==> src/rtl/simon_key_sequencer_if.sv <==
// Bundle between the SIMON key-schedule sequencer and its neighbours.
//   master : the sequencer. It takes in the master-key load, round-key
//            backpressure and the expansion result. It drives the
//            round-key stream and the key window / round count that
//            feed the expansion stage.
//   slave  : the environment (load source, round datapath, expansion stage).
// Signals:
//   key_load / key_in        master-key load request and key (word 0 = k0)
//   rk_valid / rk_ready      round-key handshake
//   rk / rk_round            current round key and its index
//   done / busy              schedule status
//   exp_count / exp_keys     registered round count and window to expansion
//   exp_word                 expansion result k(i+M)
interface simon_key_sequencer_if #(
  parameter int N  = 16,
  parameter int M  = 4,
  parameter int Co = 5
);
  logic                  key_load;
  logic [M-1:0][N-1:0]   key_in;
  logic                  rk_ready;
  logic                  rk_valid;
  logic [N-1:0]          rk;
  logic [Co-1:0]         rk_round;
  logic                  done;
  logic                  busy;
  logic [Co-1:0]         exp_count;
  logic [M-1:0][N-1:0]   exp_keys;
  logic [N-1:0]          exp_word;

  modport master (
    input  key_load, key_in, rk_ready, exp_word,
    output rk_valid, rk, rk_round, done, busy, exp_count, exp_keys
  );

  modport slave (
    output key_load, key_in, rk_ready, exp_word,
    input  rk_valid, rk, rk_round, done, busy, exp_count, exp_keys
  );
endinterface

==> src/rtl/simon_key_sequencer.sv <==
// SIMON key-schedule sequencer.
// It holds the M-word key window and feeds it, together with the round count,
// to an external combinational expansion stage. At each accepted round key it
// shifts the window down one word and captures the expansion result into the
// top word. It streams one round key per cycle over rk_valid/rk_ready.
// Ports:
//   clk     rising-edge clock
//   nReset  synchronous active-low reset
//   bus     simon_key_sequencer_if.master (load, round-key stream, expansion)

// One word of the key window. The load takes priority over the shift.
module simon_key_word #(
  parameter int N = 16
) (
  input  logic         clk,
  input  logic         nReset,
  input  logic         load,
  input  logic         shift,
  input  logic [N-1:0] load_val,
  input  logic [N-1:0] shift_val,
  output logic [N-1:0] q
);
  always_ff @(posedge clk) begin
    if (!nReset)    q <= '0;
    else if (load)  q <= load_val;
    else if (shift) q <= shift_val;
  end
endmodule

module simon_key_sequencer #(
  parameter int N  = 16,
  parameter int M  = 4,
  parameter int T  = 32,
  parameter int Co = 5
) (
  input  logic                   clk,
  input  logic                   nReset,
  simon_key_sequencer_if.master  bus
);
  typedef enum logic [1:0] {IDLE = 2'd0, RUN = 2'd1, DONE = 2'd2} state_t;

  localparam logic [Co-1:0] LAST = Co'(T - 1);

  state_t        state_q, state_d;
  logic [Co-1:0] round_q;
  logic [N-1:0]  window [M];

  logic rk_valid, busy, done;
  logic hs, last, shift;

  // A load in the same cycle as a ready round key takes priority, so that
  // key is not counted as delivered.
  assign hs    = rk_valid & bus.rk_ready & ~bus.key_load;
  assign last  = (round_q == LAST);
  // The final handshake only moves the FSM to DONE. The window and round
  // stay frozen so that round never passes T-1.
  assign shift = hs & ~last;

  // ---------------- state register ----------------
  always_ff @(posedge clk) begin
    if (!nReset) state_q <= IDLE;
    else         state_q <= state_d;
  end

  // ---------------- next state ----------------
  always_comb begin
    state_d = state_q;
    if (bus.key_load) state_d = RUN;
    else begin
      unique case (state_q)
        RUN:     if (hs && last) state_d = DONE;
        default: state_d = state_q;
      endcase
    end
  end

  // ---------------- outputs ----------------
  always_comb begin
    rk_valid = 1'b0;
    busy     = 1'b0;
    done     = 1'b0;
    unique case (state_q)
      RUN:     begin rk_valid = 1'b1; busy = 1'b1; end
      DONE:    done = 1'b1;
      default: ;
    endcase
  end

  // ---------------- round counter ----------------
  always_ff @(posedge clk) begin
    if (!nReset)           round_q <= '0;
    else if (bus.key_load) round_q <= '0;
    else if (shift)        round_q <= round_q + 1'b1;
  end

  // ---------------- key window ----------------
  // Each word shifts down one place. The top word takes the expansion result.
  for (genvar j = 0; j < M; j++) begin : g_win
    logic [N-1:0] shin;
    if (j == M - 1) begin : g_top
      assign shin = bus.exp_word;
    end else begin : g_mid
      assign shin = window[j+1];
    end
    simon_key_word #(.N(N)) u_word (
      .clk       (clk),
      .nReset    (nReset),
      .load      (bus.key_load),
      .shift     (shift),
      .load_val  (bus.key_in[j]),
      .shift_val (shin),
      .q         (window[j])
    );
  end

  always_comb begin
    bus.exp_keys = '0;
    for (int j = 0; j < M; j++) bus.exp_keys[j] = window[j];
  end

  // The window is all zero after reset, so rk is zero in IDLE without muxing.
  assign bus.exp_count = round_q;
  assign bus.rk        = window[0];
  assign bus.rk_round  = round_q;
  assign bus.rk_valid  = rk_valid;
  assign bus.busy      = busy;
  assign bus.done      = done;
endmodule

==> src/flat_wrapper.sv <==
// flat-port wrapper written by rule: the top's interface ports become plain ports
module simon_key_sequencer_flat 
#(
  parameter int N  = 16,
  parameter int M  = 4,
  parameter int T  = 32,
  parameter int Co = 5
)
  (clk, nReset, bus_key_load, bus_key_in, bus_rk_ready, bus_exp_word, bus_rk_valid, bus_rk, bus_rk_round, bus_done, bus_busy, bus_exp_count, bus_exp_keys);
  simon_key_sequencer_if #(.N(N), .M(M), .Co(Co)) bus_i ();
  input  logic clk;
  input  logic nReset;
  input wire logic [$bits(bus_i.key_load)-1:0] bus_key_load;
  input wire logic [$bits(bus_i.key_in)-1:0] bus_key_in;
  input wire logic [$bits(bus_i.rk_ready)-1:0] bus_rk_ready;
  input wire logic [$bits(bus_i.exp_word)-1:0] bus_exp_word;
  output wire logic [$bits(bus_i.rk_valid)-1:0] bus_rk_valid;
  output wire logic [$bits(bus_i.rk)-1:0] bus_rk;
  output wire logic [$bits(bus_i.rk_round)-1:0] bus_rk_round;
  output wire logic [$bits(bus_i.done)-1:0] bus_done;
  output wire logic [$bits(bus_i.busy)-1:0] bus_busy;
  output wire logic [$bits(bus_i.exp_count)-1:0] bus_exp_count;
  output wire logic [$bits(bus_i.exp_keys)-1:0] bus_exp_keys;
  assign bus_i.key_load = bus_key_load;
  assign bus_i.key_in = bus_key_in;
  assign bus_i.rk_ready = bus_rk_ready;
  assign bus_i.exp_word = bus_exp_word;
  assign bus_rk_valid = bus_i.rk_valid;
  assign bus_rk = bus_i.rk;
  assign bus_rk_round = bus_i.rk_round;
  assign bus_done = bus_i.done;
  assign bus_busy = bus_i.busy;
  assign bus_exp_count = bus_i.exp_count;
  assign bus_exp_keys = bus_i.exp_keys;
  simon_key_sequencer #(.N(N), .M(M), .T(T), .Co(Co)) u_core (.clk(clk), .nReset(nReset), .bus(bus_i));
endmodule
==> config.mk <==
export PLATFORM = ihp-sg13g2
export DESIGN_NAME = simon_key_sequencer_flat
export DESIGN_NICKNAME = d
export VERILOG_FILES = /design/src/rtl/simon_key_sequencer_if.sv /design/src/rtl/simon_key_sequencer.sv /design/src/flat_wrapper.sv
export SDC_FILE = /design/constraint.sdc
export NUM_CORES = 1
export LEC_CHECK = 0
export ABC_AREA = 1
export BUFFER_PORTS_ARGS = -buffer_cell sg13g2_buf_2
export CAP_MARGIN = 20
export CELL_PAD_IN_SITES_DETAIL_PLACEMENT = 0
export CELL_PAD_IN_SITES_GLOBAL_PLACEMENT = 2
export CORE_ASPECT_RATIO = 0.7
export CORE_MARGIN = 20
export CORE_UTILIZATION = 33
export DETAILED_ROUTE_END_ITERATION = 6
export MAX_ROUTING_LAYER = Metal4
export PLACE_DENSITY_LB_ADDON = 0.05
export SKIP_CTS_REPAIR_TIMING = 1
export SYNTH_ARGS = -nofsm -noshare
export SYNTH_HDL_FRONTEND = slang
export SYNTH_SLANG_ARGS = --single-unit
==> constraint.sdc <==
create_clock -name clk -period 1.6 [get_ports clk]
set_clock_uncertainty 0.15 [all_clocks]
set_input_delay 0.4 -clock clk [delete_from_list [all_inputs] [get_ports clk]]
set_output_delay 0.4 -clock clk [all_outputs]
set_load 0.01 [all_outputs]
==> results of run 1 <==
==> power groups by stage <==
stage / registers (uW) / logic (uW) / clock network [uW]
after floorplan: 2600 / 406 / 0
after global placement: 2600 / 624 / 0
after detailed placement: 2600 / 627 / 0
after CTS: 2580 / 629 / 2200
after global routing: 2590 / 680 / 2280
final: 2580 / 618 / 2160
==> per-stage QoR <==
stage	setup WS (ns)	std cells	area, um^2	hold slack, ns	total power (uW)
2_1_floorplan	0.244	526	8610	0.150	3000
3_3_place_gp	0.0869	703	10000	0.162	3220
3_5_place_dp	0.0780	703	10000	0.162	3230
4_1_cts	0.196	729	10800	0.147	5410
5_1_grt	0.104	729	10800	0.150	5550
6_report	0.212	729	10800	0.158	5360
==> metal layers <==
layer	part of all wire	vias to the layer above	track usage
Metal1	-	2020	-
Metal2	0.55	1545	0.173
Metal3	0.44	15	0.115
Metal4	0.0050	0	0
Metal5	0	-	-
==> worst register-to-register path, stage delays in order, from the launching register on <==
cell and delay, ns:
dfrbpq_1 0.23, nand2_2 0.09, nor2b_2 0.09, nand2_2 0.08, nand2_2 0.05, buf_4 0.12
buf_4 0.13, buf_2 0.13, nand3_1 0.11, a21oi_2 0.09
==> kinds of logic (layout without fill, tap and decap cells) <==
kind of cell / after synthesis / count (layout)
buf+inv: 66 / 269
compound gates: 71 / 71
flops: 71 / 71
mux: 48 / 48
other cells: 1 / 71
simple gates: 199 / 199
==> layout make-up <==
cell class	count	share of cell area
clock buffer	17	0.0694
clock inverter	9	0.00454
inverter	8	0.00538
multi-input combinational	318	0.346
sequential	71	0.322
tie	71	0.0477
timing repair buffer	235	0.205
==> flip-flops by register name (all words and copies together), names as in the netlist <==
register and cells:
u_core.g_win.u_word.q 64, u_core.bus.exp_count 5, u_core.state_q 2
==> path summary, 6_finish.rpt <==
| check | endpoint | startpoint | cells past startpoint |
|---|---|---|---|
| hold reg to reg | u_core.bus.exp_count[2]$_SDFFE_PP0P_ | u_core.bus.exp_count[2]$_SDFFE_PP0P_ | 2 |
| hold / removal | u_core.g_win[3].u_word.q[4]$_SDFFE_PN0P_ | nReset | 3 |
| setup reg to reg | u_core.g_win[1].u_word.q[3]$_SDFFE_PN0P_ | u_core.bus.exp_count[0]$_SDFFE_PP0P_ | 9 |
| setup / recovery | u_core.g_win[1].u_word.q[3]$_SDFFE_PN0P_ | u_core.bus.exp_count[0]$_SDFFE_PP0P_ | 9 |
==> synthesized netlist by cell type, drive strengths merged <==
library cell | instances | area, um^2
nor3 | 2 | 18.1
tiehi | 1 | 7.26
nor2b | 18 | 171
nor2 | 39 | 345
dfrbpq | 71 | 3480
nand2 | 89 | 958
mux2 | 48 | 871
and2 | 2 | 18.1
o21ai | 2 | 18.1
inv | 8 | 58.1
a21oi | 69 | 887
buf | 58 | 826
nand3 | 49 | 445
==> summary.txt, run 1 <==
Cells and area
  – Area delta synth->final: 33.3%
  – Layout cell share with drive strength beyond 1: 0.516
  – Area of the multi-input gates: 3730 um^2
  – Core Util, Final: 0.463
  – Diode count: 0
  – Most frequent cells in the layout: 192 x buf_2, 86 x nand2_2, 71 x dfrbpq_1, 71 x tiehi, 49 x nand3_1
  – # fillers: 1,435
  – Most common cell after layout, fill and taps aside: buf_2
  – Sequential cell area: 3480 um^2
  – NumNets Final: 806

Synth
  – Yosys Warn Count: 1
  – Compound-cell area share of the yosys netlist: 0.112
  – Mapped Cells: 456
  – #FFs+latches synth: 71
  – Post-synthesis mux area share: 0.108
  – Count of cell types in the netlist: 23
  – Simple-gate portion of the synthesized area: 0.241
  – Post-Syn Area: 8100 um^2
  – Avg Synthesized Cell Area: 17.8 um^2
  – Xor and xnor area share after synthesis: 0
  – Main combinational cell family by area after synthesis: simple AND/OR/NAND/NOR gates
  – Post-synthesis sequential area ratio: 0.429

Worst hold path
  – Hold Crit Class: input pin to flip-flop

Placement
  – I/O Buffers: 176
  – GP Congestion: 0.675
  – Dpl hpwl: 17,100 um

Detailed routing
  – Metal4 WL: 102 um
  – Wire length on Metal2: 11,300 um
  – Detailed-route DRC error count: 0
  – 1st-iter DRT viols: 105
  – Post-route ant nets: 0
  – Drt pass-1 iters: 4
  – Total Wirelength: 20,400 um
  – DR vias: 3,580
  – WL per Instance: 28.0 um
  – Wire length on Metal3: 8980 um
  – Via density: 4.91

Power and ir drop
  – Sequential power share: 0.481
  – Clock power share: 0.404
  – Peak supply drop: 0.0164 V
  – Internal: 4340 uW
  – Cell Pwr Density: 496 nW/um^2
  – Combinational power share: 0.115
  – Switching Share: 0.190
  – Leakage: 0.848 uW
  – Psw: 1020 uW

Setup path
  – Setup CP Type: flip-flop to flip-flop
  – Critical path peak fanout: 8
  – CP top delay family: simple AND/OR/NAND/NOR gates
  – CP Cell Sequence: nand2_2 > nor2b_2 > nand2_2 > nand2_2 > buf_4 > buf_4 > buf_2 > nand3_1 > a21oi_2
  – WP buf/inv: 3
  – Startpoint class of the critical path: flip-flop
  – CP max stage delay: 0.23 ns
  – Slowest-stage cell, CP: dfrbpq_1
  – CP Data Required Time: 1.62 ns
  – WP data arrival: 1.41 ns
  – Top cell by count, worst path: nand2_2
  – R2r setup slk: 0.21 ns
  – CP Capture Type: flip-flop

Clock network
  – H-tree depth: 4
  – Clock Latency Late Sink: 0.30 ns
  – Clock Pin Slew Worst Setup and Hold Paths: 0.03 ns
  – Clock sink total: 71
  – Root Buffer: buf_8
  – Total CTS buffers: 17
  – Max Root-Sink Buffers: 2
  – CTS tree: built

STA
  – Final setup fails: 0
  – Fmax: 721 MHz
  – Period utilisation layout: 0.867
  – Fin. max-slew vios: 0
  – RSZ-0062 raised after global routing: false
  – Worst-Margin Slew: 0.264 ns
  – Final worst path period need: 1.39 ns
  – Hold Fails Final Rpt: 0
  – Max-fanout violation count: 1
  – TNS Setup: 0 ns
  – Worst slew margin: 0.895

Floorplan
  – Total die area: 38,900 um^2
  – Die extent in y: 171 um
  – Initial cell density of the core: 0.348
  – IO Pins: 177
  – # rows: 33
  – Die X: 227 um
  – N_taps: 0
  – Core Box Area: 23,300 um^2

Global routing
  – Grt ovf: 0
  – Antenna violations before repair: 0
  – First-pass GRT wire length: 30,200 um
  – GRT Overall Usage: 0.0979
  – Largest net degree at the start of global routing: 17
  – Number of global-route vias before repair: 4,114

Status
  – Failing checks: fanout limit
  – Status: finished, violations left

Run
  – # Max-Cap Violations: 0
(Power assumes the default switching activity.)
==> inputs of run 2 (changes only) <==
--- a/config.mk
+++ b/config.mk
@@ -12,9 +12,8 @@
 export CELL_PAD_IN_SITES_GLOBAL_PLACEMENT = 2
 export CORE_ASPECT_RATIO = 0.7
 export CORE_MARGIN = 20
-export CORE_UTILIZATION = 33
+export CORE_UTILIZATION = 30
 export DETAILED_ROUTE_END_ITERATION = 6
-export MAX_ROUTING_LAYER = Metal4
 export PLACE_DENSITY_LB_ADDON = 0.05
 export SKIP_CTS_REPAIR_TIMING = 1
 export SYNTH_ARGS = -nofsm -noshare
==> constraint.sdc (replaced) <==
create_clock -name clk -period 1.21 [get_ports clk]
set_clock_uncertainty 0.15 [all_clocks]
set_input_delay 0.3025 -clock clk [delete_from_list [all_inputs] [get_ports clk]]
set_output_delay 0.3025 -clock clk [all_outputs]
set_load 0.01 [all_outputs]
==> run 2 against run 1 <==
The flow finishes with violations (fanout limit, setup timing). Sequential power rose by 32%. Sequential cell count did not move. Maximum frequency rose by 13%. Register-to-register slack worse by 0.23 ns. Non-clock buffer count is 40 higher. Routed wire length is 3.1% higher. Cell count rose by 5.5%. Largest cell class unchanged. Largest power group unchanged. Highest routed layer unchanged.
==> summary.txt, run 2 (synthesis gave the netlist of run 1 again) <==
Status
  – Status: finished, violations left
  – Failing checks: fanout limit, setup timing

Cells and area
  – Design Area, Final: 11,600 um^2
  – Layout cell share with drive strength beyond 1: 0.534
  – NumNets Final: 846
  – Most frequent cells in the layout: 188 x buf_2, 87 x nand2_2, 71 x tiehi
  – Area delta synth->final: 43.7%
  – Register with the most flip-flops: u_core.g_win.u_word.q
  – Most common cell after layout, fill and taps aside: buf_2
  – Max FFs per register: 64
  – # fillers: 1,603
  – Core Util, Final: 0.449
  – Diode count: 0

Floorplan
  – Initial cell density of the core: 0.313
  – Total die area: 42,000 um^2
  – # rows: 35
  – N_taps: 0
  – Die extent in y: 177 um
  – Core Box Area: 25,900 um^2
  – Die X: 236 um
  – IO Pins: 177

Detailed routing
  – WL per Instance: 27.3 um
  – DR vias: 3,771
  – Detailed-route DRC error count: 0
  – 1st-iter DRT viols: 101
  – Metal4 WL: 63 um
  – Drt pass-1 iters: 4
  – Via density: 4.90
  – Total Wirelength: 21,000 um
  – Wire length on Metal2: 11,700 um
  – Post-route ant nets: 0
  – Wire length on Metal3: 9240 um

Clock network
  – Total CTS buffers: 17
  – Clock Latency Late Sink: 0.29 ns
  – H-tree depth: 4
  – Clock sink total: 71
  – CTS tree: built
  – Max Root-Sink Buffers: 2
  – Clock Pin Slew Worst Setup and Hold Paths: 0.03 ns
  – Root Buffer: buf_8

Setup path
  – Setup CP Type: flip-flop to flip-flop
  – R2r setup slk: -0.01 ns
  – Critical path capture point: u_core.g_win[1].u_word.q[4]$_SDFFE_PN0P_
  – CP Capture Type: flip-flop
  – CP startpoint: u_core.bus.exp_count[1]$_SDFFE_PP0P_
  – CP Data Required Time: 1.23 ns
  – Reg2reg end: u_core.g_win[1].u_word.q[4]$_SDFFE_PN0P_
  – WP data arrival: 1.25 ns
  – RR Startpoint: u_core.bus.exp_count[1]$_SDFFE_PP0P_
  – Critical path peak fanout: 8
  – Worst R2R Path Depth: 10
  – Startpoint class of the critical path: flip-flop

STA
  – Final setup margin: -0.0150 ns
  – Final worst path period need: 1.22 ns
  – Worst slew margin: 0.894
  – Final setup fails: 6
  – Worst-Margin Slew: 0.265 ns
  – Max-fanout violation count: 1
  – Hold Fails Final Rpt: 0
  – Fmax: 816 MHz
  – Fin. max-slew vios: 0
  – RSZ-0062 raised after global routing: true
  – TNS Setup: -0.0490 ns
  – Period utilisation layout: 1.01

Placement
  – GP Congestion: 0.526
  – Placed Area: 10,500 um^2
  – I/O Buffers: 176
  – Dpl hpwl: 17,600 um
  – Dpl ws: -0.168 ns

Power and ir drop
  – Total power: 7200 uW
  – Cell Pwr Density: 618 nW/um^2
  – Leakage: 0.976 uW
  – Peak supply drop: 0.0115 V

Global routing
  – Antenna violations before repair: 0
  – GRT Overall Usage: 0.0660
  – Grt ovf: 0
  – Number of global-route vias before repair: 4,178
  – Largest net degree at the start of global routing: 17
  – First-pass GRT wire length: 30,900 um

Run
  – # Max-Cap Violations: 0

Worst hold path
  – Hold Crit Class: input pin to flip-flop
run 2: changes by cell type in the layout (fill, tap and decap cells not counted), moves of 2 or more:
| cell | before | now |
|---|---|---|
| buf_16 | 16 | 20 |
| inv_2 | 1 | 3 |
| inv_1 | 15 | 13 |
| buf_2 | 192 | 188 |
| buf_1 | 31 | 47 |
| buf_8 | 9 | 32 |
| dfrbpq_1 | 71 | 68 |
| dfrbpq_2 | 0 | 3 |
| nor2_2 | 17 | 22 |
| nor2_1 | 22 | 17 |
run 2: per-stage QoR:
step                      std cells  hold WS (ns)
after floorplan                 526         0.150
after global placement          722         0.165
after detailed placement        723         0.170
after CTS                       749        0.0644
after global routing            769        0.0835
final                           769        0.0824
run 2: area by class of cell:
class	instances	area, um^2	share of cell area
sequential	71	3480	0.299
inverter	8	61.7	0.00530
tie	71	515	0.0443
clock buffer	17	749	0.0644
timing repair buffer	275	3030	0.260
multi-input combinational	318	3750	0.322
clock inverter	9	49.0	0.00421
run 2: where the power goes:
| part | internal (uW) | switching [uW] | total [uW] |
|---|---|---|---|
| clock network | 2000 | 864 | 2860 |
| logic | 492 | 437 | 929 |
| registers | 3340 | 71.9 | 3410 |
run 2: how the worst min path moves through the flow:
stage                                                    startpoint                                        end  slack, ns  cells after the start
after floorplan                      u_core.state_q[1]$_SDFFE_PP0P_             u_core.state_q[1]$_SDFFE_PP0P_       0.15                      2
after global placement    u_core.g_win[0].u_word.q[14]$_SDFFE_PN0P_  u_core.g_win[0].u_word.q[14]$_SDFFE_PN0P_       0.16                      2
after detailed placement  u_core.g_win[0].u_word.q[11]$_SDFFE_PN0P_  u_core.g_win[0].u_word.q[11]$_SDFFE_PN0P_       0.17                      2
after CTS                                                    nReset  u_core.g_win[3].u_word.q[15]$_SDFFE_PN0P_       0.06                      3
after global routing                                         nReset  u_core.g_win[3].u_word.q[15]$_SDFFE_PN0P_       0.08                      3
final                                                        nReset  u_core.g_win[3].u_word.q[15]$_SDFFE_PN0P_       0.08                      3
run 2: layer usage:
layer	part of all wire	global-route usage
Metal2	0.56	0.161
Metal5	0	0
Metal4	0.0030	0
Metal3	0.44	0.109
run 2: critical path: stages (launching register included):
cell and delay [ns]:
dfrbpq_2 0.19, nand2_2 0.06, nor2b_2 0.07, nand2_2 0.08
nand2_2 0.07, nand2_2 0.12, buf_8 0.12, buf_1 0.08
buf_8 0.08, nand2_2 0.03, a21oi_2 0.05
==> inputs of run 3 (changes only) <==
--- a/config.mk
+++ b/config.mk
@@ -15,6 +15,7 @@
 export CORE_UTILIZATION = 30
 export DETAILED_ROUTE_END_ITERATION = 6
 export PLACE_DENSITY_LB_ADDON = 0.05
+export REMOVE_ABC_BUFFERS = 1
 export SKIP_CTS_REPAIR_TIMING = 1
 export SYNTH_ARGS = -nofsm -noshare
 export SYNTH_HDL_FRONTEND = slang
==> run 3 against run 2 <==
The flow still finishes with violations (fanout limit, setup timing). Clock power barely moved. Count of clock-buffer cells in the layout unchanged. Register-to-register slack hardly changed. Final area decreased by 0.79%. Sequential power hardly changed. Routed wire length shrank 2.7%. Highest routed layer unchanged. Setup slack got worse by 0.0036 ns. Die area is the same. Critical endpoint is now bus_rk_valid.
==> summary.txt, run 3 (synthesis gave the netlist of run 1 again) <==
Clock network
  – Total CTS buffers: 17
  – H-tree depth: 4
  – Clock Latency Late Sink: 0.30 ns
  – Clock sink total: 71
  – Clock Pin Slew Worst Setup and Hold Paths: 0.03 ns
  – CTS tree: built
  – Root Buffer: buf_8
  – Max Root-Sink Buffers: 2

Global routing
  – GRT Overall Usage: 0.0654
  – Largest net degree at the start of global routing: 17
  – First-pass GRT wire length: 30,400 um
  – Grt ovf: 0
  – Antenna violations before repair: 0
  – Number of global-route vias before repair: 4,222

STA
  – Hold Fails Final Rpt: 0
  – Final setup fails: 13
  – Period utilisation layout: 1.02
  – Worst-Margin Slew: 0.171 ns
  – Worst slew margin: 0.932
  – Final worst path period need: 1.23 ns
  – RSZ-0062 raised after global routing: true
  – Final setup margin: -0.0186 ns
  – Max-fanout violation count: 1
  – Fmax: 814 MHz
  – Fin. max-slew vios: 0

Placement
  – GP Congestion: 0.529
  – Dpl ws: -0.324 ns
  – I/O Buffers: 176
  – Placed cells: 728
  – Dpl hpwl: 16,800 um

Setup path
  – CP Data Required Time: 0.76 ns
  – Setup CP Type: flip-flop to primary output
  – Critical path peak fanout: 2
  – Startpoint class of the critical path: flip-flop
  – WP data arrival: 0.78 ns
  – CP Capture Type: primary output

Cells and area
  – Final std cells w/o fill: 762
  – Layout cell share with drive strength beyond 1: 0.546
  – NumNets Final: 839
  – Diode count: 0
  – Core Util, Final: 0.446
  – Most common cell after layout, fill and taps aside: buf_2
  – Area delta synth->final: 42.6%
  – Most frequent cells in the layout: 196 x buf_2, 86 x nand2_2, 71 x tiehi
  – # fillers: 1,616
  – Register with the most flip-flops: u_core.g_win.u_word.q
  – Max FFs per register: 64

Floorplan
  – N_taps: 0
  – Die X: 236 um
  – Initial cell density of the core: 0.313
  – Core Box Area: 25,900 um^2
  – # rows: 35
  – Total die area: 42,000 um^2
  – IO Pins: 177
  – Die extent in y: 177 um

Status
  – Failing checks: fanout limit, setup timing
  – Status: finished, violations left

Power and ir drop
  – Leakage: 0.977 uW
  – Peak supply drop: 0.0148 V
  – Cell Pwr Density: 622 nW/um^2

Detailed routing
  – Drt pass-1 iters: 4
  – Detailed-route DRC error count: 0
  – 1st-iter DRT viols: 121
  – Post-route ant nets: 0
  – Via density: 4.85
  – WL per Instance: 26.8 um
  – DR vias: 3,699
  – Total Wirelength: 20,400 um

Worst hold path
  – Hold Crit Class: input pin to flip-flop

Run
  – # Max-Cap Violations: 0
run 3: per-layer routing:
layer,wire (um),track usage,vias up
Metal3,9180,0.111,21
Metal1,-,-,2094
Metal2,11200,0.155,1584
Metal5,0,0,-
Metal4,52,0,0
run 3: worst max-delay path, cell delays in order, from the launching register on:
cell and delay (ns):
dfrbpq_1 0.17, inv_2 0.04, nand2_2 0.07, buf_2 0.10, inv_4 0.03, buf_8 0.07
run 3: power breakdown:
part | switching, uW | internal [uW]
logic | 435 | 489
registers | 68.7 | 3340
clock network | 858 | 2000
total | 1360 | 5820
run 3: layout make-up:
class                      count  area [um^2]  share of cell area
multi-input combinational    318         3750               0.325
clock buffer                  17          749              0.0649
inverter                       8         67.1             0.00581
tie                           71          515              0.0446
clock inverter                 9         49.0             0.00424
timing repair buffer         268         2930               0.254
sequential                    71         3480               0.302
run 3: path summary, 6_finish.rpt:
path	start	to	slack (ns)	cells past startpoint
worst max-delay path	u_core.state_q[1]$_SDFFE_PP0P_	bus_rk_valid	-0.02	5
worst min-delay path	bus_key_in[5]	u_core.g_win[0].u_word.q[5]$_SDFFE_PN0P_	0.14	4
worst max register to register	u_core.state_q[1]$_SDFFE_PP0P_	u_core.g_win[1].u_word.q[12]$_SDFFE_PN0P_	-0.02	10
worst min register to register	u_core.g_win[3].u_word.q[2]$_SDFFE_PN0P_	u_core.g_win[3].u_word.q[2]$_SDFFE_PN0P_	0.17	2
run 3: stage by stage:
| stage | TNS [ns] | hold WS [ns] | power, uW | area (um^2) |
|---|---|---|---|---|
| floorplan | -67.33 | 0.150 | 3850 | 7780 |
| global placement | -9.82 | 0.168 | 4320 | 10400 |
| detailed placement | -12.06 | 0.170 | 4320 | 10400 |
| CTS | -0.897 | 0.120 | 7230 | 11200 |
| global route | -4.57 | 0.123 | 7470 | 11600 |
| finish | -0.135 | 0.144 | 7190 | 11600 |
